Note: the PDK is modified. The flow below ran on IHP SG13G2 with a modified .lib file, in which the cells' delays, pin capacitances and power were randomly rescaled. The results are therefore not those of the original IHP SG13G2. The other PDK files (.lef, .gds, wire RC) are unchanged.

--- src/rtl/adder_tree_seq.sv ---
// adder_tree_seq: feeds multi-beat A/B vector jobs through an external combinational adder
// tree and accumulates one wide total per job. Optional macro: ADDER_TREE_SEQ_PIPE_EN.
module adder_tree_seq #(
  parameter int  TREE_SIZE = 8,
  parameter int  DATA_SIZE = 8,
  parameter int  MAX_BEATS = 16,
  localparam int ZW        = DATA_SIZE + $clog2(TREE_SIZE) + 1,
  localparam int ACC_W     = ZW + $clog2(MAX_BEATS),
  localparam int CW        = $clog2(MAX_BEATS) + 1,
  localparam int VW        = TREE_SIZE * DATA_SIZE
) (
  input  logic             clk,
  input  logic             rst_n,
  input  logic             in_valid,
  output logic             in_ready,
  input  logic             in_last,
  input  logic [VW-1:0]    in_a,
  input  logic [VW-1:0]    in_b,
  output logic [VW-1:0]    tree_a,
  output logic [VW-1:0]    tree_b,
  input  logic [ZW-1:0]    tree_z,
  output logic             out_valid,
  input  logic             out_ready,
  output logic [ACC_W-1:0] out_sum,
  output logic [CW-1:0]    out_count,
  output logic             out_ovf
);

`ifdef ADDER_TREE_SEQ_PIPE_EN
  typedef enum logic [1:0] {
    ST_IDLE  = 2'd0,
    ST_RUN   = 2'd1,
    ST_DRAIN = 2'd2,
    ST_OUT   = 2'd3
  } state_e;
`else
  typedef enum logic [1:0] {
    ST_IDLE  = 2'd0,
    ST_RUN   = 2'd1,
    ST_OUT   = 2'd3
  } state_e;
`endif

  state_e           state_q, state_d;
  logic [ACC_W-1:0] acc_q, acc_d;
  logic [CW-1:0]    cnt_q, cnt_d;
  logic             ovf_q, ovf_d;
  logic             in_ready_q, in_ready_d;
  logic             out_valid_q, out_valid_d;
  logic             beat_hs_s;
  logic             cnt_max_s;
  logic [ACC_W-1:0] addend_s;
  state_e           last_st_s;

  assign tree_a    = in_a;
  assign tree_b    = in_b;
  assign beat_hs_s = in_valid & in_ready_q;
  assign cnt_max_s = (cnt_q == CW'(MAX_BEATS));

`ifdef ADDER_TREE_SEQ_PIPE_EN
  logic [ZW-1:0] pipe_q, pipe_d;
  logic          pipe_vld_q, pipe_vld_d;

  // Capture the tree sum of each accepted beat; it lands in the accumulator a cycle later.
  always_comb begin
    pipe_d     = pipe_q;
    pipe_vld_d = 1'b0;
    if (beat_hs_s) begin
      pipe_d     = tree_z;
      pipe_vld_d = 1'b1;
    end else begin
      pipe_d     = pipe_q;
      pipe_vld_d = 1'b0;
    end
  end

  // Pipe register and its valid flag.
  always_ff @(posedge clk or negedge rst_n) begin
    if (!rst_n) begin
      pipe_q     <= {ZW{1'b0}};
      pipe_vld_q <= 1'b0;
    end else begin
      pipe_q     <= pipe_d;
      pipe_vld_q <= pipe_vld_d;
    end
  end

  assign addend_s  = pipe_vld_q ? ACC_W'(pipe_q) : {ACC_W{1'b0}};
  assign last_st_s = ST_DRAIN;
`else
  assign addend_s  = beat_hs_s ? ACC_W'(tree_z) : {ACC_W{1'b0}};
  assign last_st_s = ST_OUT;
`endif

  // Next-state, accumulate, beat count and overflow tracking.
  always_comb begin
    state_d = state_q;
    acc_d   = acc_q + addend_s;
    cnt_d   = cnt_q;
    ovf_d   = ovf_q;
    case (state_q)
      ST_IDLE, ST_RUN: begin
        if (beat_hs_s) begin
          // Count saturates; a beat beyond the guaranteed depth flags overflow.
          if (cnt_max_s) begin
            cnt_d = cnt_q;
            ovf_d = 1'b1;
          end else begin
            cnt_d = cnt_q + CW'(1'b1);
            ovf_d = ovf_q;
          end
          state_d = in_last ? last_st_s : ST_RUN;
        end else begin
          state_d = state_q;
        end
      end
`ifdef ADDER_TREE_SEQ_PIPE_EN
      ST_DRAIN: begin
        state_d = ST_OUT;
      end
`endif
      ST_OUT: begin
        if (out_ready) begin
          state_d = ST_IDLE;
          acc_d   = {ACC_W{1'b0}};
          cnt_d   = {CW{1'b0}};
          ovf_d   = 1'b0;
        end else begin
          state_d = ST_OUT;
        end
      end
      default: begin
        state_d = ST_IDLE;
        acc_d   = {ACC_W{1'b0}};
        cnt_d   = {CW{1'b0}};
        ovf_d   = 1'b0;
      end
    endcase
    in_ready_d  = (state_d == ST_IDLE) || (state_d == ST_RUN);
    out_valid_d = (state_d == ST_OUT);
  end

  // State, accumulator and registered handshake outputs.
  always_ff @(posedge clk or negedge rst_n) begin
    if (!rst_n) begin
      state_q     <= ST_IDLE;
      acc_q       <= {ACC_W{1'b0}};
      cnt_q       <= {CW{1'b0}};
      ovf_q       <= 1'b0;
      in_ready_q  <= 1'b1;
      out_valid_q <= 1'b0;
    end else begin
      state_q     <= state_d;
      acc_q       <= acc_d;
      cnt_q       <= cnt_d;
      ovf_q       <= ovf_d;
      in_ready_q  <= in_ready_d;
      out_valid_q <= out_valid_d;
    end
  end

  assign in_ready  = in_ready_q;
  assign out_valid = out_valid_q;
  assign out_sum   = acc_q;
  assign out_count = cnt_q;
  assign out_ovf   = ovf_q;

endmodule

--- config.mk ---
export PLATFORM = ihp-sg13g2
export DESIGN_NAME = adder_tree_seq
export DESIGN_NICKNAME = d
export VERILOG_FILES = /design/src/rtl/adder_tree_seq.sv
export SDC_FILE = /design/constraint.sdc
export NUM_CORES = 1
export LEC_CHECK = 0
export BUFFER_PORTS_ARGS = -buffer_cell sg13g2_buf_4
export CAP_MARGIN = 20
export CORE_UTILIZATION = 40
export CTS_CLUSTER_SIZE = 5
export DETAILED_ROUTE_END_ITERATION = 12
export GPL_TIMING_DRIVEN = 0
export LIB_FILES = /design/modified/sg13g2_stdcell_typ_1p20V_25C.lib
export PLACE_DENSITY = 0.95
export SYNTH_ARGS = -nofsm -noshare
export SYNTH_HDL_FRONTEND = slang
export SYNTH_SLANG_ARGS = --single-unit
--- constraint.sdc ---
create_clock -name clk -period 3.65 [get_ports clk]
set_input_delay 0 -clock clk [delete_from_list [all_inputs] [get_ports clk]]
set_output_delay 0 -clock clk [all_outputs]
set_load 0.005 [all_outputs]
--- ihp-sg13g2_excerpts/config.mk ---
# Some lines of ihp-sg13g2/config.mk
# The design's config.mk overrides what is set with ?=.
export DONT_USE_CELLS += \
sg13g2_lgcp_1 \
sg13g2_sighold \
sg13g2_slgcp_1 \
sg13g2_dfrbp_2
export IO_PLACER_V ?= Metal2
export IO_PLACER_H ?= Metal3
export MIN_ROUTING_LAYER    ?= Metal2
export MAX_ROUTING_LAYER    ?= Metal5
--- ihp-sg13g2_excerpts/tech.lef ---
# Some lines of ihp-sg13g2/lef/sg13g2_tech.lef
LAYER Metal1
  TYPE ROUTING ;
  DIRECTION HORIZONTAL ;
  PITCH 0.42 ;
  WIDTH 0.16 ;
END Metal1
LAYER Metal2
  TYPE ROUTING ;
  DIRECTION VERTICAL ;
  PITCH 0.48 ;
  WIDTH 0.20 ;
END Metal2
LAYER Metal3
  TYPE ROUTING ;
  DIRECTION HORIZONTAL ;
  PITCH 0.42 ;
  WIDTH 0.20 ;
END Metal3
LAYER Metal4
  TYPE ROUTING ;
  DIRECTION VERTICAL ;
  PITCH 0.48 ;
  WIDTH 0.20 ;
END Metal4
LAYER Metal5
  TYPE ROUTING ;
  DIRECTION HORIZONTAL ;
  PITCH 0.42 ;
  WIDTH 0.20 ;
END Metal5
# Some lines of ihp-sg13g2/lef/sg13g2_stdcell.lef
SITE CoreSite
  CLASS CORE ;
  SIZE 0.48 BY 3.78 ;
END CoreSite
--- ihp-sg13g2_excerpts/setRC.tcl ---
# Some lines of ihp-sg13g2/setRC.tcl
# kohm/um and pF/um, for estimates until the routed wires are extracted.
set_layer_rc -layer Metal2 -resistance 2.53519E-03 -capacitance 1.69121E-04
set_layer_rc -layer Metal3 -resistance 1.54329E-03 -capacitance 1.82832E-04
set_layer_rc -layer Metal4 -resistance 6.31424E-04 -capacitance 1.66454E-04
set_layer_rc -layer Metal5 -resistance 6.84051E-04 -capacitance 8.57431E-05
set_wire_rc -signal -resistance 2.07259E-03 -capacitance 1.73072E-04
set_wire_rc -clock -resistance 2.48603E-03 -capacitance 1.44812E-04
--- ihp-sg13g2_excerpts/modified/cells.lib ---
/* modified .lib (not the original values) */
/* Excerpt of the modified library that the flow read. Cells: for some kinds of gate, the type with
   the most instances after synthesis (run 1). It also covers part of the worst setup path after
   layout (run 1). Delay tables are given for some arcs of that path, cut to the rows and columns
   near its slews and loads. Further tables are examples, with their first few index points only.
   Everything else is left out. */
/* /design/modified/sg13g2_stdcell_typ_1p20V_25C.lib (modified) */
library (sg13g2_stdcell_typ_1p20V_25C) {
  delay_model : table_lookup;
  capacitive_load_unit (1,pf);
  leakage_power_unit : "1pW";
  time_unit : "1ns";
  voltage_unit : "1V";
  input_threshold_pct_fall : 50;
  input_threshold_pct_rise : 50;
  nom_voltage : 1.2;
  output_threshold_pct_fall : 50;
  output_threshold_pct_rise : 50;
  slew_lower_threshold_pct_fall : 20;
  slew_lower_threshold_pct_rise : 20;
  slew_upper_threshold_pct_fall : 80;
  slew_upper_threshold_pct_rise : 80;
  power_lut_template (POWER_7x7ds1) {
    variable_1 : input_transition_time;
    variable_2 : total_output_net_capacitance;
  }
  lu_table_template (TIMING_DELAY_7x7ds1) {
    variable_1 : input_net_transition;
    variable_2 : total_output_net_capacitance;
  }
  power_lut_template (passive_POWER_7x1ds1) {
    variable_1 : input_transition_time;
  }
  cell (sg13g2_a21oi_1) {
    area : 9.072;
    cell_leakage_power : 67.5414;
    pin (Y) {
      direction : "output";
      function : "!((A1*A2)+B1)";
    }
    pin (A1) {
      direction : "input";
      capacitance : 0.00247141;
    }
    pin (A2) {
      direction : "input";
      capacitance : 0.00250058;
    }
    pin (B1) {
      direction : "input";
      capacitance : 0.0023602;
    }
  }
  cell (sg13g2_a21oi_2) {
    area : 14.5152;
    pin (Y) {
      direction : "output";
      function : "!((A1*A2)+B1)";
      timing () {
        related_pin : "A2";
        timing_sense : negative_unate;
        timing_type : combinational;
        cell_fall (TIMING_DELAY_7x7ds1) {
          index_1 ("0.0186, 0.0966");
          index_2 ("0.001, 0.0468");
          values ( \
            "0.0468339, 0.158614", \
            "0.0790056, 0.201609" \
          );
        }
      }
    }
    pin (A1) {
      direction : "input";
      capacitance : 0.00476669;
    }
    pin (A2) {
      direction : "input";
      capacitance : 0.00498583;
    }
    pin (B1) {
      direction : "input";
      capacitance : 0.00462489;
    }
  }
  cell (sg13g2_and2_1) {
    area : 9.072;
    cell_leakage_power : 74.3094;
    pin (X) {
      direction : "output";
      function : "(A*B)";
    }
    pin (A) {
      direction : "input";
      capacitance : 0.00183064;
    }
    pin (B) {
      direction : "input";
      capacitance : 0.00182601;
    }
  }
  cell (sg13g2_and4_1) {
    area : 14.5152;
    pin (X) {
      direction : "output";
      function : "(A*B*C*D)";
      timing () {
        related_pin : "B";
        timing_sense : positive_unate;
        timing_type : combinational;
        cell_rise (TIMING_DELAY_7x7ds1) {
          index_1 ("0.0186, 0.0966");
          index_2 ("0.001, 0.0234");
          values ( \
            "0.187547, 0.309872", \
            "0.230858, 0.353601" \
          );
        }
      }
    }
    pin (A) {
      direction : "input";
      capacitance : 0.00170623;
    }
    pin (B) {
      direction : "input";
      capacitance : 0.00179697;
    }
    pin (C) {
      direction : "input";
      capacitance : 0.00179366;
    }
    pin (D) {
      direction : "input";
      capacitance : 0.00179939;
    }
  }
  cell (sg13g2_buf_1) {
    area : 7.2576;
    cell_leakage_power : 87.1504;
    pin (X) {
      direction : "output";
      function : "A";
      internal_power () {
        related_pin : "A";
        rise_power (POWER_7x7ds1) {
          index_1 ("0.0186, 0.0966");
          index_2 ("0.001, 0.0234, 0.039");
          values ( \
            "0.00411438, 0.00440958, 0.004402", \
            "0.003919, 0.00416096, 0.00421626" \
          );
        }
      }
    }
    pin (A) {
      direction : "input";
      capacitance : 0.00212759;
    }
  }
  cell (sg13g2_buf_8) {
    area : 23.5872;
    pin (X) {
      direction : "output";
      function : "A";
      timing () {
        related_pin : "A";
        timing_sense : positive_unate;
        timing_type : combinational;
        cell_rise (TIMING_DELAY_7x7ds1) {
          index_1 ("0.0186, 0.0966");
          index_2 ("0.001, 0.1872");
          values ( \
            "0.0687206, 0.158315", \
            "0.115225, 0.206265" \
          );
        }
      }
    }
    pin (A) {
      direction : "input";
      capacitance : 0.00805183;
    }
  }
  cell (sg13g2_dfrbpq_1) {
    area : 48.9888;
    cell_leakage_power : 423.728;
    pin (Q) {
      direction : "output";
      function : "IQ";
      timing () {
        related_pin : "CLK";
        timing_sense : non_unate;
        timing_type : rising_edge;
        cell_fall (TIMING_DELAY_7x7ds1) {
          index_1 ("0.0186, 0.0966, 0.174");
          index_2 ("0.0234, 0.039, 0.0648");
          values ( \
            "0.253033, 0.294915, 0.364039", \
            "0.298692, 0.34074, 0.409828", \
            "0.329249, 0.371251, 0.440318" \
          );
        }
      }
    }
    pin (CLK) {
      direction : "input";
      capacitance : 0.00243732;
      internal_power () {
        rise_power (passive_POWER_7x1ds1) {
          index_1 ("0.0186, 0.0966, 0.174");
          values ( \
            "0.00706995, 0.00682272, 0.00683962" \
          );
        }
      }
    }
    pin (D) {
      direction : "input";
      capacitance : 0.00124927;
    }
    pin (RESET_B) {
      direction : "input";
      capacitance : 0.00447626;
    }
    ff (IQ,IQN) {
      clear : "RESET_B'";
      clocked_on : "CLK";
      next_state : "D";
    }
  }
  cell (sg13g2_inv_1) {
    area : 5.4432;
    cell_leakage_power : 33.3917;
    pin (Y) {
      direction : "output";
      function : "!(A)";
      timing () {
        related_pin : "A";
        timing_sense : negative_unate;
        timing_type : combinational;
        cell_rise (TIMING_DELAY_7x7ds1) {
          index_1 ("0.0186, 0.0966");
          index_2 ("0.001, 0.0234, 0.039");
          values ( \
            "0.0234438, 0.0967825, 0.146076", \
            "0.0454101, 0.145212, 0.19647" \
          );
        }
      }
    }
    pin (A) {
      direction : "input";
      capacitance : 0.00298215;
    }
  }
  cell (sg13g2_mux2_1) {
    area : 18.144;
    cell_leakage_power : 219.242;
    pin (X) {
      direction : "output";
      function : "(!S*A0)+(S*A1)";
      timing () {
        related_pin : "A0";
        timing_sense : positive_unate;
        timing_type : combinational;
        cell_rise (TIMING_DELAY_7x7ds1) {
          index_1 ("0.0186, 0.0966, 0.174");
          index_2 ("0.001, 0.0234, 0.039");
          values ( \
            "0.0863164, 0.163473, 0.211971", \
            "0.125117, 0.202637, 0.251241", \
            "0.151521, 0.230016, 0.278776" \
          );
        }
      }
    }
    pin (A0) {
      direction : "input";
      capacitance : 0.00250249;
    }
    pin (A1) {
      direction : "input";
      capacitance : 0.00259615;
    }
    pin (S) {
      direction : "input";
      capacitance : 0.00454528;
    }
  }
  cell (sg13g2_nand2_1) {
    area : 7.2576;
    cell_leakage_power : 71.4961;
    pin (Y) {
      direction : "output";
      function : "!(A*B)";
    }
    pin (A) {
      direction : "input";
      capacitance : 0.00213559;
    }
    pin (B) {
      direction : "input";
      capacitance : 0.00220381;
    }
  }
  cell (sg13g2_nand2b_2) {
    area : 14.5152;
    pin (Y) {
      direction : "output";
      function : "!(!A_N*B)";
      timing () {
        related_pin : "A_N";
        timing_sense : positive_unate;
        timing_type : combinational;
        cell_rise (TIMING_DELAY_7x7ds1) {
          index_1 ("0.174, 0.3294");
          index_2 ("0.001, 0.0468, 0.078");
          values ( \
            "0.129924, 0.197911, 0.240003", \
            "0.167411, 0.238028, 0.279966" \
          );
        }
      }
    }
    pin (A_N) {
      direction : "input";
      capacitance : 0.00162776;
    }
    pin (B) {
      direction : "input";
      capacitance : 0.00415559;
    }
  }
  cell (sg13g2_nor2_1) {
    area : 7.2576;
    cell_leakage_power : 41.4618;
    pin (Y) {
      direction : "output";
      function : "!(A+B)";
      timing () {
        related_pin : "A";
        timing_sense : negative_unate;
        timing_type : combinational;
        cell_rise (TIMING_DELAY_7x7ds1) {
          index_1 ("0.0186, 0.0966");
          index_2 ("0.001, 0.0234");
          values ( \
            "0.049918, 0.205771", \
            "0.0780766, 0.242808" \
          );
        }
      }
    }
    pin (A) {
      direction : "input";
      capacitance : 0.00237173;
    }
    pin (B) {
      direction : "input";
      capacitance : 0.00227687;
    }
  }
  cell (sg13g2_o21ai_1) {
    area : 9.072;
    cell_leakage_power : 102.578;
    pin (Y) {
      direction : "output";
      function : "!((A1+A2)*B1)";
      timing () {
        related_pin : "A1";
        timing_sense : negative_unate;
        timing_type : combinational;
        cell_rise (TIMING_DELAY_7x7ds1) {
          index_1 ("0.0966, 0.174");
          index_2 ("0.001, 0.0234, 0.039");
          values ( \
            "0.0905809, 0.24323, 0.345488", \
            "0.10819, 0.269577, 0.372209" \
          );
        }
      }
    }
    pin (A1) {
      direction : "input";
      capacitance : 0.00293325;
    }
    pin (A2) {
      direction : "input";
      capacitance : 0.00290632;
    }
    pin (B1) {
      direction : "input";
      capacitance : 0.00279238;
    }
  }
  cell (sg13g2_or3_1) {
    area : 12.7008;
    cell_leakage_power : 121.923;
    pin (X) {
      direction : "output";
      function : "(A+B+C)";
      timing () {
        related_pin : "B";
        timing_sense : positive_unate;
        timing_type : combinational;
        cell_rise (TIMING_DELAY_7x7ds1) {
          index_1 ("0.0186, 0.0966, 0.174");
          index_2 ("0.001, 0.0234");
          values ( \
            "0.0842387, 0.174968", \
            "0.137149, 0.228726", \
            "0.172075, 0.265393" \
          );
        }
      }
    }
    pin (A) {
      direction : "input";
      capacitance : 0.00238669;
    }
    pin (B) {
      direction : "input";
      capacitance : 0.00232542;
    }
    pin (C) {
      direction : "input";
      capacitance : 0.00221083;
    }
  }
  cell (sg13g2_xnor2_1) {
    area : 14.5152;
    cell_leakage_power : 103.227;
    pin (Y) {
      direction : "output";
      function : "!(A^B)";
      timing () {
        related_pin : "A";
        timing_sense : non_unate;
        timing_type : combinational;
        cell_rise (TIMING_DELAY_7x7ds1) {
          index_1 ("0.0186, 0.0966");
          index_2 ("0.001, 0.0234");
          values ( \
            "0.0511323, 0.17523", \
            "0.0770215, 0.205468" \
          );
        }
      }
      internal_power () {
        related_pin : "B";
        rise_power (POWER_7x7ds1) {
          index_1 ("0.0186, 0.0966, 0.174");
          index_2 ("0.001, 0.0234");
          values ( \
            "0.00493189, 0.00491139", \
            "0.00472283, 0.00482057", \
            "0.00472629, 0.00482922" \
          );
        }
      }
    }
    pin (A) {
      direction : "input";
      capacitance : 0.00511583;
    }
    pin (B) {
      direction : "input";
      capacitance : 0.00463036;
    }
  }
}
# results with the modified .lib
# ---- After elaboration in Yosys (flattened, before gate mapping)
# Cells that the tools add are included.
# W data, S select, Z words.
dict set report totals {
  reg_bits 26
  output_inout_bits 152
}
dict set report classes {
  add_sub_neg 2
  n_eq_ne 9
  muxes 15
  n_bitwise 1
  reduce_logical 6
}
# operator n
set ops {}
lappend ops {{$pmux W16 S2} 1}
lappend ops {{$add A16 B12 Y16} 1}
lappend ops {{$mux W16} 1}
lappend ops {{$mux W5} 3}
lappend ops {{$mux W12} 1}
lappend ops {{$pmux W5 S2} 1}
lappend ops {{$ne A2 B2 Y1 const B} 4}
lappend ops {{$mux W2} 3}
lappend ops {{$reduce_and A3 Y1} 2}
lappend ops {{$add A5 B1 Y5 const B} 1}
lappend ops {{$eq A5 B5 Y1 const B} 1}
lappend ops {{$eq A2 B1 Y1 const B} 2}
lappend ops {{$eq A2 B2 Y1 const B} 2}
lappend ops {{$logic_not A2 Y1} 2}
lappend ops {{$pmux W2 S2} 1}
lappend ops {{$mux W1} 3}
lappend ops {{$pmux W1 S2} 1}
lappend ops {{$reduce_or A2 Y1} 1}
lappend ops {{$and A1 B1 Y1} 1}
lappend ops {{$logic_or A1 B1 Y1} 1}

# ---- Logic depth before layout (Yosys ltp)
# Gate-level depths: netlist (run 1).
dict set report logic_depth {
  word_depth 5
  depth_mapped 12
  mapped_depth_nobuf 10
}

# ---- Worst setup path after synthesis (run 1)
# OpenSTA, ideal clock, no wires.
dict set report synth_path {
  kind {reg2reg}
  startpoint {reg acc_q[0], in the netlist out_sum[0]}
  endpoint {reg acc_q[14], in the netlist out_sum[14]}
  setup_time_ps 157
  arrival_ps 1702
  t_required_ps 3493
  slack_ps 1792
  stages_incl_launch_ff 12
  path_buffers 1
  period_less_slack_ps 1858
  cell_sequence {dfrbpq_1 -> a21o_1 -> a221oi_1 -> nand2b_2 -> nand3_1 -> a22oi_1 -> a22oi_1 -> o21ai_1 -> and4_1 -> buf_8 -> or3_1 -> a21oi_2}
}
dict set report synth_via {
  elab_chain_len 3
}
# element line
set synth_rtl {}
lappend synth_rtl {{start: declaration} 45} ;# logic [ACC_W-1:0] acc_q, acc_d;
lappend synth_rtl {{start signal: assignment} 147} ;# acc_q <= {ACC_W{1'b0}};
lappend synth_rtl {{$add A16 B12 Y16 (*)} 98} ;# acc_d = acc_q + addend_s;
lappend synth_rtl {{$mux W16} 123} ;# if (out_ready) begin
lappend synth_rtl {{$pmux W16 S2 (*)} 101} ;# case (state_q)
lappend synth_rtl {{via acc_d[14]} 45}
# Mark *: on every way through the listed nets, which the timed path passes. The rest lies on a longest branch.
# A chain may end at the register's enable or synchronous reset.

# ---- Final worst setup path (run 1)
# Ends and elaborated chain as after synthesis.

# ---- Cells and area after synthesis (run 1), for the excerpt's cell types
# lib_cell n total_area_um2
set synth_cell_usage {}
lappend synth_cell_usage {buf_1 135 979.8}
lappend synth_cell_usage {nor2_1 33 239.5}
lappend synth_cell_usage {o21ai_1 29 263.1}
lappend synth_cell_usage {nand2_1 28 203.2}
lappend synth_cell_usage {dfrbpq_1 25 1224.7}
lappend synth_cell_usage {xnor2_1 19 275.8}
lappend synth_cell_usage {a21oi_1 14 127.0}
lappend synth_cell_usage {inv_1 12 65.3}
lappend synth_cell_usage {and2_1 5 45.4}
lappend synth_cell_usage {or3_1 3 38.1}
lappend synth_cell_usage {mux2_1 2 36.3}
lappend synth_cell_usage {a21oi_2 2 29.0}
lappend synth_cell_usage {buf_8 1 23.6}
lappend synth_cell_usage {and4_1 1 14.5}
lappend synth_cell_usage {nand2b_2 1 14.5}
lappend synth_cell_usage {{other types (13)} 52 544.0}
lappend synth_cell_usage {{all cells} 362 4123.8}

# ---- Worst setup path after layout (run 1), arc by arc
# Extracted parasitics: loads include the wires, and delays are computed at the effective capacitance, not at the whole load.
dict set report layout_launch {
  kind {reg2reg}
  launch_clk_at_ns 0.2414
}
# lib_cell arc edges wire_delay_in_ns in_slew_ns fanout output_load_pF cell_delay_ns
set layout_path_arcs {}
lappend layout_path_arcs {dfrbpq_1 {CLK -> Q} {rise -> fall} 0.0000 0.0531 7 0.0266 0.2817}
lappend layout_path_arcs {a21o_1 {A2 -> X} {fall -> fall} 0.0002 0.1056 1 0.0049 0.1676}
lappend layout_path_arcs {a221oi_1 {B2 -> Y} {fall -> rise} 0.0000 0.0380 3 0.0113 0.2375}
lappend layout_path_arcs {nand2b_2 {A_N -> Y} {rise -> rise} 0.0001 0.2327 6 0.0234 0.1777}
lappend layout_path_arcs {nand3_1 {C -> Y} {rise -> fall} 0.0002 0.0656 2 0.0099 0.1236}
lappend layout_path_arcs {a22oi_1 {B1 -> Y} {fall -> rise} 0.0001 0.0998 2 0.0063 0.1391}
lappend layout_path_arcs {a22oi_1 {A2 -> Y} {rise -> fall} 0.0000 0.1170 4 0.0182 0.1894}
lappend layout_path_arcs {o21ai_1 {A1 -> Y} {fall -> rise} 0.0002 0.1514 1 0.0039 0.1236}
lappend layout_path_arcs {and4_1 {B -> X} {rise -> rise} 0.0000 0.0821 1 0.0099 0.2714}
lappend layout_path_arcs {buf_8 {A -> X} {rise -> rise} 0.0001 0.0932 7 0.0290 0.1268}
lappend layout_path_arcs {or3_1 {B -> X} {rise -> rise} 0.0003 0.0374 1 0.0078 0.1245}
lappend layout_path_arcs {a21oi_2 {A2 -> Y} {rise -> fall} 0.0001 0.0589 1 0.0040 0.0712}
dict set report layout_capture {
  arrival_ns 2.2773
  t_required_ns 3.7530
  slack_ns 1.4758
}

# results with the modified .lib
==> results of run 1 <==
logic make-up after synthesis:
logic type	count (synthesis)	share of synthesized area (%)
AND/OR/NAND/NOR	107	21.9
flip-flops	25	29.7
multiplexers	2	0.880
buffers and inverters	148	25.9
XOR/XNOR	22	7.74
AO/OA/AOI/OAI	58	13.9
how the worst min path moves through the flow:
| stage | depth (start not counted) | to | slack [ns] | start |
|---|---|---|---|---|
| after floorplan | 1 | tree_a[0] | 0.07 | in_a[0] |
| after global placement | 2 | tree_b[6] | 0.15 | in_b[6] |
| after detailed placement | 2 | tree_a[29] | 0.15 | in_a[29] |
| after CTS | 4 | out_ovf | 0.01 | out_ready |
| after global routing | 4 | out_ovf | 0.007 | out_ready |
| final | 4 | out_ovf | 0.03 | out_ready |
worst reg2reg max path, stage delays in order, from the launching register on:
cell and delay (ns):
sg13g2_dfrbpq_1 0.28, sg13g2_a21o_1 0.17, sg13g2_a221oi_1 0.24, sg13g2_nand2b_2 0.18, sg13g2_nand3_1 0.12, sg13g2_a22oi_1 0.14, sg13g2_a22oi_1 0.19, sg13g2_o21ai_1 0.12
sg13g2_and4_1 0.27, sg13g2_buf_8 0.13, sg13g2_or3_1 0.12, sg13g2_a21oi_2 0.07
cell usage in the layout (no fill, tap or decap), types with 2 or more instances in the layout:
master and n:
sg13g2_a21oi_1 14, sg13g2_o21ai_1 29, sg13g2_and2_1 5, sg13g2_a21o_1 3, sg13g2_buf_4 173, sg13g2_or3_1 3
sg13g2_xnor2_1 19, sg13g2_buf_1 146, sg13g2_nor2b_1 5, sg13g2_or2_1 2, sg13g2_nor3_1 7, sg13g2_nor2_1 33
sg13g2_inv_1 12, sg13g2_dfrbpq_1 25, sg13g2_a22oi_1 8, sg13g2_buf_2 3, sg13g2_nand4_1 2, sg13g2_nand3_1 14
sg13g2_mux2_1 2, sg13g2_and3_1 3, sg13g2_a21oi_2 2, sg13g2_nand2_1 28, sg13g2_a221oi_1 2, sg13g2_xor2_1 3
through the flow:
step	instance area [µm²]	total power [mW]	utilization, %
after floorplan	4120	0.675	-
after global placement	6560	0.913	65.9
after detailed placement	6640	0.958	66.7
after CTS	6760	1.07	67.9
after global routing	6760	1.15	67.9
final	6760	1.06	67.9
flip-flops by register name, summed over array words and instances (netlist names):
| name | cells |
|---|---|
| in_ready | 1 |
| state_q | 1 |
| out_sum | 16 |
| out_ovf | 1 |
| out_valid | 1 |
| out_count | 5 |
synthesized netlist by cell type (2+ instances only):
library cell     instances
sg13g2_buf_1           135
sg13g2_nor2_1           33
sg13g2_o21ai_1          29
sg13g2_nand2_1          28
sg13g2_dfrbpq_1         25
sg13g2_xnor2_1          19
sg13g2_a21oi_1          14
sg13g2_nand3_1          14
sg13g2_inv_1            12
sg13g2_a22oi_1           8
sg13g2_nor3_1            7
sg13g2_and2_1            5
sg13g2_nor2b_1           5
sg13g2_a21o_1            3
sg13g2_and3_1            3
sg13g2_or3_1             3
sg13g2_xor2_1            3
sg13g2_a21oi_2           2
sg13g2_a221oi_1          2
sg13g2_mux2_1            2
sg13g2_nand4_1           2
sg13g2_or2_1             2
power groups by stage:
stage / Combinational, mW / Clock (mW) / Sequential (mW)
floorplan: 0.260 / 0 / 0.415
global placement: 0.478 / 0 / 0.435
detailed placement: 0.516 / 0 / 0.443
CTS: 0.519 / 0.110 / 0.440
global route: 0.579 / 0.121 / 0.454
finish: 0.514 / 0.108 / 0.440
area by class of cell:
cell class                 instances  area share, %
buffer                           136           14.8
clock buffer                       8           1.48
inverter                          12          0.966
multi-input combinational        189           27.1
sequential                        25           18.1
timing repair buffer             180           37.5
layer usage:
metal	share of wire, %	routed length [µm]	vias to the layer above
Metal1	-	-	1457
Metal2	55	8120	1190
Metal3	44	6500	59
Metal4	1.8	269	0
Metal5	0	0	-
==> reports/summary.md, run 1 <==
- wire length reported by the detailed router: 14.9 mm
- Metal4 layer usage reported by global route: 0%
- Metal2 track demand over resource in global routing: 27.2%
- top_reg_cell synth: sg13g2_dfrbpq_1
- time the worst path needs with I/O delays and setup: 2.17 ns
- max-fanout violation count: 0
- reg2reg path depth: 11
- CTS tree: done
- Post-Place Cells: 541
- post-route ant nets: 0
- # DRC: 0
- Total Negative Setup Slacks: 0 ns
- crit path launch: out_sum[0]
- Top Usage Layer GRT: Metal2
- highest net fanout along the worst path: 7
- timing endpoint of the critical path: out_sum[14]
- Clock Path Buffers: 2
- Diodes inserted: 0
- share of the cycle needed by the critical path after routing: 59.6%
- max-slew violation count: 0
- share of cells above drive strength 1: 32.7%
- static power due to leakage: 172 nW
- slew at the pin with the worst max-slew slack: 0.282 ns
- Area Growth Syn to Fin: 63.9%
- slowest CP cell: sg13g2_dfrbpq_1
- endpoints failing setup: 0
- mean routed wirelength per cell: 27.1 µm
- CP Buf/Inv Count: 1
- Reg-to-Reg End: out_sum[14]
- post-detail-place hpwl: 13.6 mm
- vias in the first global route: 2736
- Filler Cells Inserted: 513
- Clk pin slew, worst setup/hold paths: 0.06 ns
- antenna violations before repair: 0
- fin cells: 550
- status: finished, final reports clean
- routability cong.: 0.668
- number of H-tree levels: 2
- Logic pwr share: 48.4%
- number of rows in the core area: 26
- register share of total power: 41.5%
- inserted tap cell count: 0
- synthesis warning total: 1
- endpoints failing hold: 0
- clock net sink count: 25
- data arrival time of the worst path: 2.28 ns
- Die ar.: 18600 µm²
- sequential-to-total area share from yosys stat: 29.7%
- maximum single-stage delay on the critical path: 0.28 ns
- Iter 0 DRT Violations: 149
- reg-to-reg startpoint: out_sum[0]
- largest cells by area after synthesis: sg13g2_dfrbpq_1 (30%), sg13g2_buf_1 (24%), sg13g2_xnor2_1 (6.7%)
- critical path depth: 11
- peak supply drop: 1660 µV
- clock skew: 0.00865 ns
- initial core utilization: 41.4%
- Synth Register Bits: 25
- required time reported for the critical path endpoint: 3.75 ns
- Maximum Capacitance Violations: 0
- total power divided by cell area: 157 nW/µm²
- clock latency of the later-clocked register in the worst-skew pair: 0.25 ns
- proportion of power drawn by the clock network: 10.1%
- gate count after technology mapping: 362
- Net Switching: 0.411 mW
- Resize count post-CTS: 0
- aggregate global-route resource usage: 10.2%
- placeable core region: 9950 µm²
- Internal: 0.651 mW
- per-instance average area after synthesis: 11.4 µm²
- maximum number of pins on one net before global-route repair: 9
- total global routing overflow: 0
- chain of cells forming the critical path: a21o_1 > a221oi_1 > nand2b_2 > nand3_1 > a22oi_1 > a22oi_1 > o21ai_1 > and4_1 > buf_8 > or3_1 > a21oi_2
- largest area contributor in the synthesized netlist: sg13g2_dfrbpq_1
- area used by multi-input combinational logic: 1830 µm²
- input/output buffers: 168
- DR vias: 2706
- RSZ-0062 raised after global routing: no
- highest achievable clock rate: 460 MHz
- buffer cell driving the clock tree root: sg13g2_buf_4
- Worst Setup Slack, final: 1.48 ns
- first-pass iteration count of the detailed router: 4
- Metal3 GRT Util: 15.1%
- Post-Synthesis Net Count: 507
- wire length of the first global-routing pass: 21.1 mm
- Top delay family on crit path: compound AO/OA/AOI/OAI gates
- top cell type's share of synthesized area: 29.7%
- DR vias/cell: 4.92
- dpl ws: 1.49 ns
- total standard cell area after synthesis: 4120 µm²
- width of the die: 137 µm
- critical setup path kind: reg2reg
- share of total power consumed by net switching: 38.7%
- IO Pins: 297
- hold buffers post-CTS: 1
- worst min-delay path class: in2reg
- TritonCTS buffer count: 5
- # Post-CTS Setup Buffers: 0
- reg2reg setup slack: 1.48 ns
- most repeated library cell on the critical path: sg13g2_a22oi_1
- worst slack on hold paths: 0.0254 ns
- Synth cell types: 28
- kind of start point of the critical path: flop
- die boundary height: 137 µm
- relative slew slack: 88.8%
- Layout Nets: 694
- category of the worst setup path capture point: flop
- Storage cell area: 1220 µm²
Note: power is estimated with default switching activity, not from simulation.
==> run 2: changes to the inputs <==
- CORE_UTILIZATION: 40 -> 33
- PLACE_DENSITY: 0.95 -> 0.84
- clock period: 3.65 -> 1.93 ns (I/O delays scaled with it)
# results with the modified .lib
==> run 2 against run 1 <==
Against the previous run: the run now ends with setup timing unresolved; clock power up 82%; first-iteration DRC count down 6.0%; sequential power up 88%; maximum frequency up 4.6%; cell count up 2.2%; core utilization down 11 points; routed wire length down 1.7%; global-route usage down 1.4 points; setup slack worse by 1.6 ns; largest power group unchanged.
==> reports/summary.md, run 2 (synthesized netlist as in run 1, its figures left out) <==
- Area Growth Syn to Fin: 67.0%
- share of cells above drive strength 1: 33.5%, +0.72 points
- max-slew violation count: 0, unchanged
- wire length reported by the detailed router: 14.6 mm, -1.7%
- share of the cycle needed by the critical path after routing: 108%, +48 points
- aggregate global-route resource usage: 8.81%, -1.4 points
- total length of routed Metal3 wires: 6.10 mm, -6.0%
- register share of total power: 40.4%, -1.1 points
- number of rows in the core area: 29, +12%
- maximum number of pins on one net before global-route repair: 9, unchanged
- clock latency of the later-clocked register in the worst-skew pair: 0.25 ns, about the same
- DR vias: 2701, -0.18%
- status: complete, but fails checks
- design area: 6890 µm², +1.9%
- relative slew slack: 90.0%, +1.2 points
- vias in the first global route: 2733, -0.11%
- worst-case hold path end point: out_sum[0]
- Iter 0 DRT Violations: 140, -6.0%
- max-fanout violation count: 0, unchanged
- hold path startpoint: tree_z[0]
- # DRC: 0, unchanged
- Metal4 WL: 142 µm, -47%
- data arrival time of the worst path: 2.18 ns, -0.10 ns
- endpoints failing hold: 0, unchanged
- time the worst path needs with I/O delays and setup: 2.08 ns, -0.0960 ns
- violations in the final reports: setup timing
- static power due to leakage: 250 nW, +45%
- total global routing overflow: 0, unchanged
- Reg-to-Reg End: out_sum[13]
- kind of start point of the critical path: flop
- category of the worst setup path capture point: flop
- critical setup path kind: reg2reg
- RSZ-0062 raised after global routing: yes
- Layout Nets: 706, +1.7%
- Internal: 1.26 mW, +94%
- required time reported for the critical path endpoint: 2.03 ns, -1.72 ns
- routability cong.: 0.576, -14%
- Worst Setup Slack, final: -0.148 ns, -1.62 ns
- post-route ant nets: 0, unchanged
- total power divided by cell area: 298 nW/µm², +90%
- DR vias/cell: 4.81, -2.3%
- highest achievable clock rate: 481 MHz, +4.6%
- first-pass iteration count of the detailed router: 4, unchanged
- inserted tap cell count: 0, unchanged
- maximum single-stage delay on the critical path: 0.29 ns, about the same
- worst slack on hold paths: 0.0576 ns, +0.0322 ns
- Logic pwr share: 50.0%, +1.6 points
- worst min-delay path class: in2reg
- die boundary height: 147 µm, +7.5%
- share of total power consumed by net switching: 38.6%, -0.098 points
- buffer cell driving the clock tree root: sg13g2_buf_4
- wire length of the first global-routing pass: 21.4 mm, +1.6%
- number of H-tree levels: 2, unchanged
- post-detail-place hpwl: 13.1 mm, -3.5%
- commonest non-fill, non-tap cell in the layout: sg13g2_buf_4
- peak supply drop: 2930 µV, +77%
- CP Buf/Inv Count: 1, unchanged
- TritonCTS buffer count: 5, unchanged
- Maximum Capacitance Violations: 0, unchanged
- Metal2 WL: 8.39 mm, +3.3%
- antenna violations before repair: 0, unchanged
- Clk pin slew, worst setup/hold paths: 0.06 ns, about the same
- initial core utilization: 33.8%, -7.6 points
- clock skew: 0.00682 ns, -0.00183 ns
- Top delay family on crit path: compound AO/OA/AOI/OAI gates
- slowest CP cell: sg13g2_and4_1
- placeable core region: 12200 µm², +23%
- mean routed wirelength per cell: 26.0 µm, -3.8%
- reg2reg path depth: 11, unchanged
- Net Switching: 0.793 mW, +93%
- number of cells on the worst hold path: 4, unchanged
- reg2reg setup slack: -0.15 ns, -1.62 ns
- Diodes inserted: 0, unchanged
- Final Util: 56.4%, -11 points
- instance area after placement: 6640 µm², unchanged
- Filler Cells Inserted: 682, +33%
- width of the die: 147 µm, +7.5%
- reg-to-reg startpoint: out_sum[0]
- CTS tree: done
- highest net fanout along the worst path: 7, unchanged
- number of flip-flops in the largest register: 16, unchanged
- clock net sink count: 25, unchanged
- Die ar.: 21500 µm², +16%
- proportion of power drawn by the clock network: 9.6%, -0.5 points
- most frequent cells in the layout: sg13g2_buf_4 (173), sg13g2_buf_1 (156), sg13g2_nor2_1 (32)
- IO Pins: 297, unchanged
- slew at the pin with the worst max-slew slack: 0.251 ns, -0.0302 ns
- most repeated library cell on the critical path: sg13g2_a22oi_1
- chain of cells forming the critical path: a21o_1 > a221oi_1 > nand2b_2 > nand3_1 > a22oi_1 > a22oi_1 > o21ai_1 > and4_1 > buf_8 > or3_1 > a21oi_2
- input/output buffers: 168, unchanged
- Clock Path Buffers: 2, unchanged
- endpoints failing setup: 5, +5
run 2: changes by cell type in the layout (fill, tap and decap cells not counted), sizes merged:
| cell | delta |
|---|---|
| dlygate4sd3 | +1 |
| buf | +11 |
run 2: worst reg2reg max path, stage delays in order (launching register included):
cell and delay [ns]:
sg13g2_dfrbpq_2 0.25, sg13g2_a21o_1 0.13, sg13g2_a221oi_1 0.21, sg13g2_nand2b_2 0.15
sg13g2_nand3_1 0.11, sg13g2_a22oi_1 0.18, sg13g2_a22oi_1 0.20, sg13g2_o21ai_1 0.11
sg13g2_and4_1 0.29, sg13g2_buf_8 0.13, sg13g2_or3_1 0.11, sg13g2_a21oi_2 0.07
run 2: power groups by stage:
stage | clock network, mW | registers [mW] | logic (mW)
5_1_grt | 0.219 | 0.863 | 1.17
6_report | 0.197 | 0.829 | 1.03
4_1_cts | 0.200 | 0.829 | 1.03
2_1_floorplan | 0 | 0.785 | 0.492
3_3_place_gp | 0 | 0.823 | 0.920
3_5_place_dp | 0 | 0.838 | 0.975
run 2: routing by layer:
layer / up-vias / part of all wire, % / global-route usage, %
Metal1: 1476 / - / -
Metal2: 1190 / 57 / 23.6
Metal3: 35 / 42 / 13.0
Metal4: 0 / 0.97 / 0
Metal5: - / 0 / 0
run 2: what timing repair did:
| item | in CTS | in global routing |
|---|---|---|
| setup buffers | 13 | 6 |
| hold buffers | 1 | 1 |
| endpoints found under the setup margin | 5 | 8 |
| pin swaps | 12 | 10 |
| gates resized for setup | 5 | 3 |
| hold endpoints to repair | 2 | 1 |
run 2: area by class of cell:
cell class | count | area [µm²] | area share (%)
clock buffer | 8 | 99.8 | 1.45
multi-input combinational | 189 | 1860 | 27.0
timing repair buffer | 193 | 2640 | 38.3
inverter | 12 | 65.3 | 0.948
buffer | 135 | 996 | 14.5
sequential | 25 | 1230 | 17.8
run 2: metrics by stage:
stage               setup WS (ns)  power [mW]  setup TNS [ns]  instances
global route               -0.331        2.25           -1.52        562
finish                     -0.148        2.05          -0.535        562
global placement           -0.186        1.74          -0.729        530
detailed placement         -0.253        1.81           -1.04        541
CTS                        -0.120        2.06          -0.459        562
floorplan                  0.0719        1.28               0        362
run 2: how the worst max path moves through the flow:
| stage | startpoint | endpoint | cells after the start |
|---|---|---|---|
| 6_report | out_sum[0] | out_sum[13] | 11 |
| 5_1_grt | out_sum[0] | out_sum[13] | 11 |
| 4_1_cts | out_sum[1] | out_sum[13] | 11 |
| 3_5_place_dp | out_sum[0] | out_sum[14] | 11 |
| 3_3_place_gp | out_sum[0] | out_sum[14] | 11 |
| 2_1_floorplan | out_sum[0] | out_sum[14] | 11 |
==> run 3: changes to the inputs <==
- PLACE_DENSITY: 0.84 -> 0.83
# results with the modified .lib
==> run 3 against run 2 <==
Against the previous run: the run still ends with setup timing unresolved; die area is the same; routed wire length about the same; critical path depth unchanged; non-clock buffer count stayed put; critical path type unchanged; sequential cell count unchanged; critical endpoint unchanged; highest routed layer unchanged.
==> reports/summary.md, run 3 (synthesized netlist as in run 1, its figures left out) <==
- DR vias: 2735, +1.3%
- post-route ant nets: 0, unchanged
- total power divided by cell area: 296 nW/µm², -0.59%
- area used by multi-input combinational logic: 1850 µm², -0.29%
- aggregate global-route resource usage: 8.87%, +0.060 points
- IO Pins: 297, unchanged
- chain of cells forming the critical path: a21o_1 > a221oi_1 > nand2b_2 > nand3_1 > a22oi_1 > a22oi_1 > o21ai_1 > and4_1 > buf_8 > or3_1 > a21oi_1
- share of cells above drive strength 1: 33.1%, -0.36 points
- Layout Nets: 706, unchanged
- # DRC: 0, unchanged
- data arrival time of the worst path: 2.11 ns, -0.07 ns
- violations in the final reports: setup timing
- worst slack on hold paths: 0.0262 ns, -0.0314 ns
- first-pass iteration count of the detailed router: 6, +2
- wire length reported by the detailed router: 14.6 mm, about the same
- worst min-delay path class: in2reg
- mean routed wirelength per cell: 26.0 µm, about the same
- maximum single-stage delay on the critical path: 0.28 ns, about the same
- maximum number of pins on one net before global-route repair: 9, unchanged
- slowest CP cell: sg13g2_and4_1
- Diodes inserted: 0, unchanged
- design area: 6870 µm², -0.24%
- clock net sink count: 25, unchanged
- antenna violations before repair: 0, unchanged
- highest achievable clock rate: 495 MHz, +2.9%
- clock latency of the later-clocked register in the worst-skew pair: 0.24 ns, about the same
- inserted tap cell count: 0, unchanged
- Worst Setup Slack, final: -0.0890 ns, +0.0592 ns
- kind of start point of the critical path: flop
- input/output buffers: 168, unchanged
- peak supply drop: 2780 µV, -5.1%
- critical setup path kind: reg2reg
- most repeated library cell on the critical path: sg13g2_a22oi_1
- RSZ-0062 raised after global routing: yes
- clock skew: 0.00246 ns, -0.00435 ns
- total global routing overflow: 0, unchanged
- static power due to leakage: 249 nW, -0.60%
- commonest non-fill, non-tap cell in the layout: sg13g2_buf_4
- placeable core region: 12200 µm², unchanged
- wire length of the first global-routing pass: 21.9 mm, +2.1%
- vias in the first global route: 2845, +4.1%
- post-detail-place hpwl: 13.2 mm, +1.3%
- most frequent cells in the layout: sg13g2_buf_4 (173), sg13g2_buf_1 (158), sg13g2_nor2_1 (32)
- initial core utilization: 33.8%, unchanged
- die boundary height: 147 µm, unchanged
- Maximum Capacitance Violations: 0, unchanged
- number of rows in the core area: 29, unchanged
- max-slew violation count: 0, unchanged
- max-fanout violation count: 0, unchanged
- buffer cell driving the clock tree root: sg13g2_buf_4
- routability cong.: 0.632, +9.8%
- Filler Cells Inserted: 690, +1.2%
- width of the die: 147 µm, unchanged
- slew at the pin with the worst max-slew slack: 0.250 ns, -0.00176 ns
- endpoints failing hold: 0, unchanged
- category of the worst setup path capture point: flop
- CTS tree: done
- instance area after placement: 6640 µm², unchanged
- dpl ws: -0.212 ns, +0.0412 ns
- Clock Path Buffers: 2, unchanged
- Clk pin slew, worst setup/hold paths: 0.05 ns, about the same
- number of H-tree levels: 2, unchanged
- TritonCTS buffer count: 5, unchanged
- share of the cycle needed by the critical path after routing: 105%, -3.1 points
- total design power: 2.04 mW, -0.82%
- Area Growth Syn to Fin: 66.6%
- status: complete, but fails checks
- time the worst path needs with I/O delays and setup: 2.02 ns, -0.0592 ns
- endpoints failing setup: 6, +1
- relative slew slack: 90.0%, about the same
- required time reported for the critical path endpoint: 2.02 ns, about the same
- number of flip-flops in the largest register: 16, unchanged
- DR vias/cell: 4.87, +1.3%
- Die ar.: 21500 µm², unchanged
- highest net fanout along the worst path: 7, unchanged
- Storage cell area: 1230 µm², unchanged
- Iter 0 DRT Violations: 136, -2.9%
==> run 3: cell types whose count changed in the layout (fill, tap and decap cells not counted), sizes merged <==
cell | previous run | this run
dlygate4sd3 | 2 | 1
buf | 334 | 335
==> run 3: stage by stage <==
stage	setup TNS (ns)	util, %	cells
after floorplan	0	-	362
after global placement	-0.661	53.8	530
after detailed placement	-0.848	54.4	541
after CTS	-0.273	56.2	561
after global routing	-1.50	56.3	562
final	-0.361	56.3	562
==> run 3: metal layers <==
layer / wire, µm / global-route usage, % / share of wire [%]
Metal2: 7900 / 22.8 / 54
Metal3: 6440 / 13.7 / 44
Metal4: 285 / 0 / 1.9
Metal5: 0 / 0 / 0
==> run 3: path summary, 6_finish.rpt <==
| path | from | endpoint | slack, ns | cells after the start |
|---|---|---|---|---|
| min | out_ready | out_ovf | 0.03 | 4 |
| min in group asynchronous | rst_n | out_sum[9] | 0.15 | 2 |
| min reg2reg | out_ovf | out_ovf | 0.37 | 2 |
| max in group asynchronous | rst_n | out_count[0] | 1.14 | 4 |
| max | out_sum[0] | out_sum[13] | -0.09 | 11 |
| max reg2reg | out_sum[0] | out_sum[13] | -0.09 | 11 |
==> run 3: report_power, final <==
part | internal, mW | switching [mW]
Combinational | 0.526 | 0.496
Sequential | 0.645 | 0.182
Clock | 0.0897 | 0.0984
==> run 3: worst max-delay path, delay by kind of cell, from the launching register on <==
kind | cells | cell delay, ns
AOI/OAI and AO/OA | 6 | 0.84
buffers and inverters | 1 | 0.13
DFF | 1 | 0.25
and+or+nand+nor | 4 | 0.64
==> run 3: timing repair <==
item                       4_1_cts  5_1_grt
setup endpoints to repair        5        6
resized for setup                5        1
hold endpoints to repair         2        0
pin swaps                       12        4
setup buffers                   12        1
hold buffers                     1        0
==> run 3: layout make-up <==
type                       count  area share (%)
sequential                    25            17.9
inverter                      12           0.951
buffer                       135            14.5
timing repair buffer         193            38.3
clock buffer                   8            1.45
multi-input combinational    189            27.0
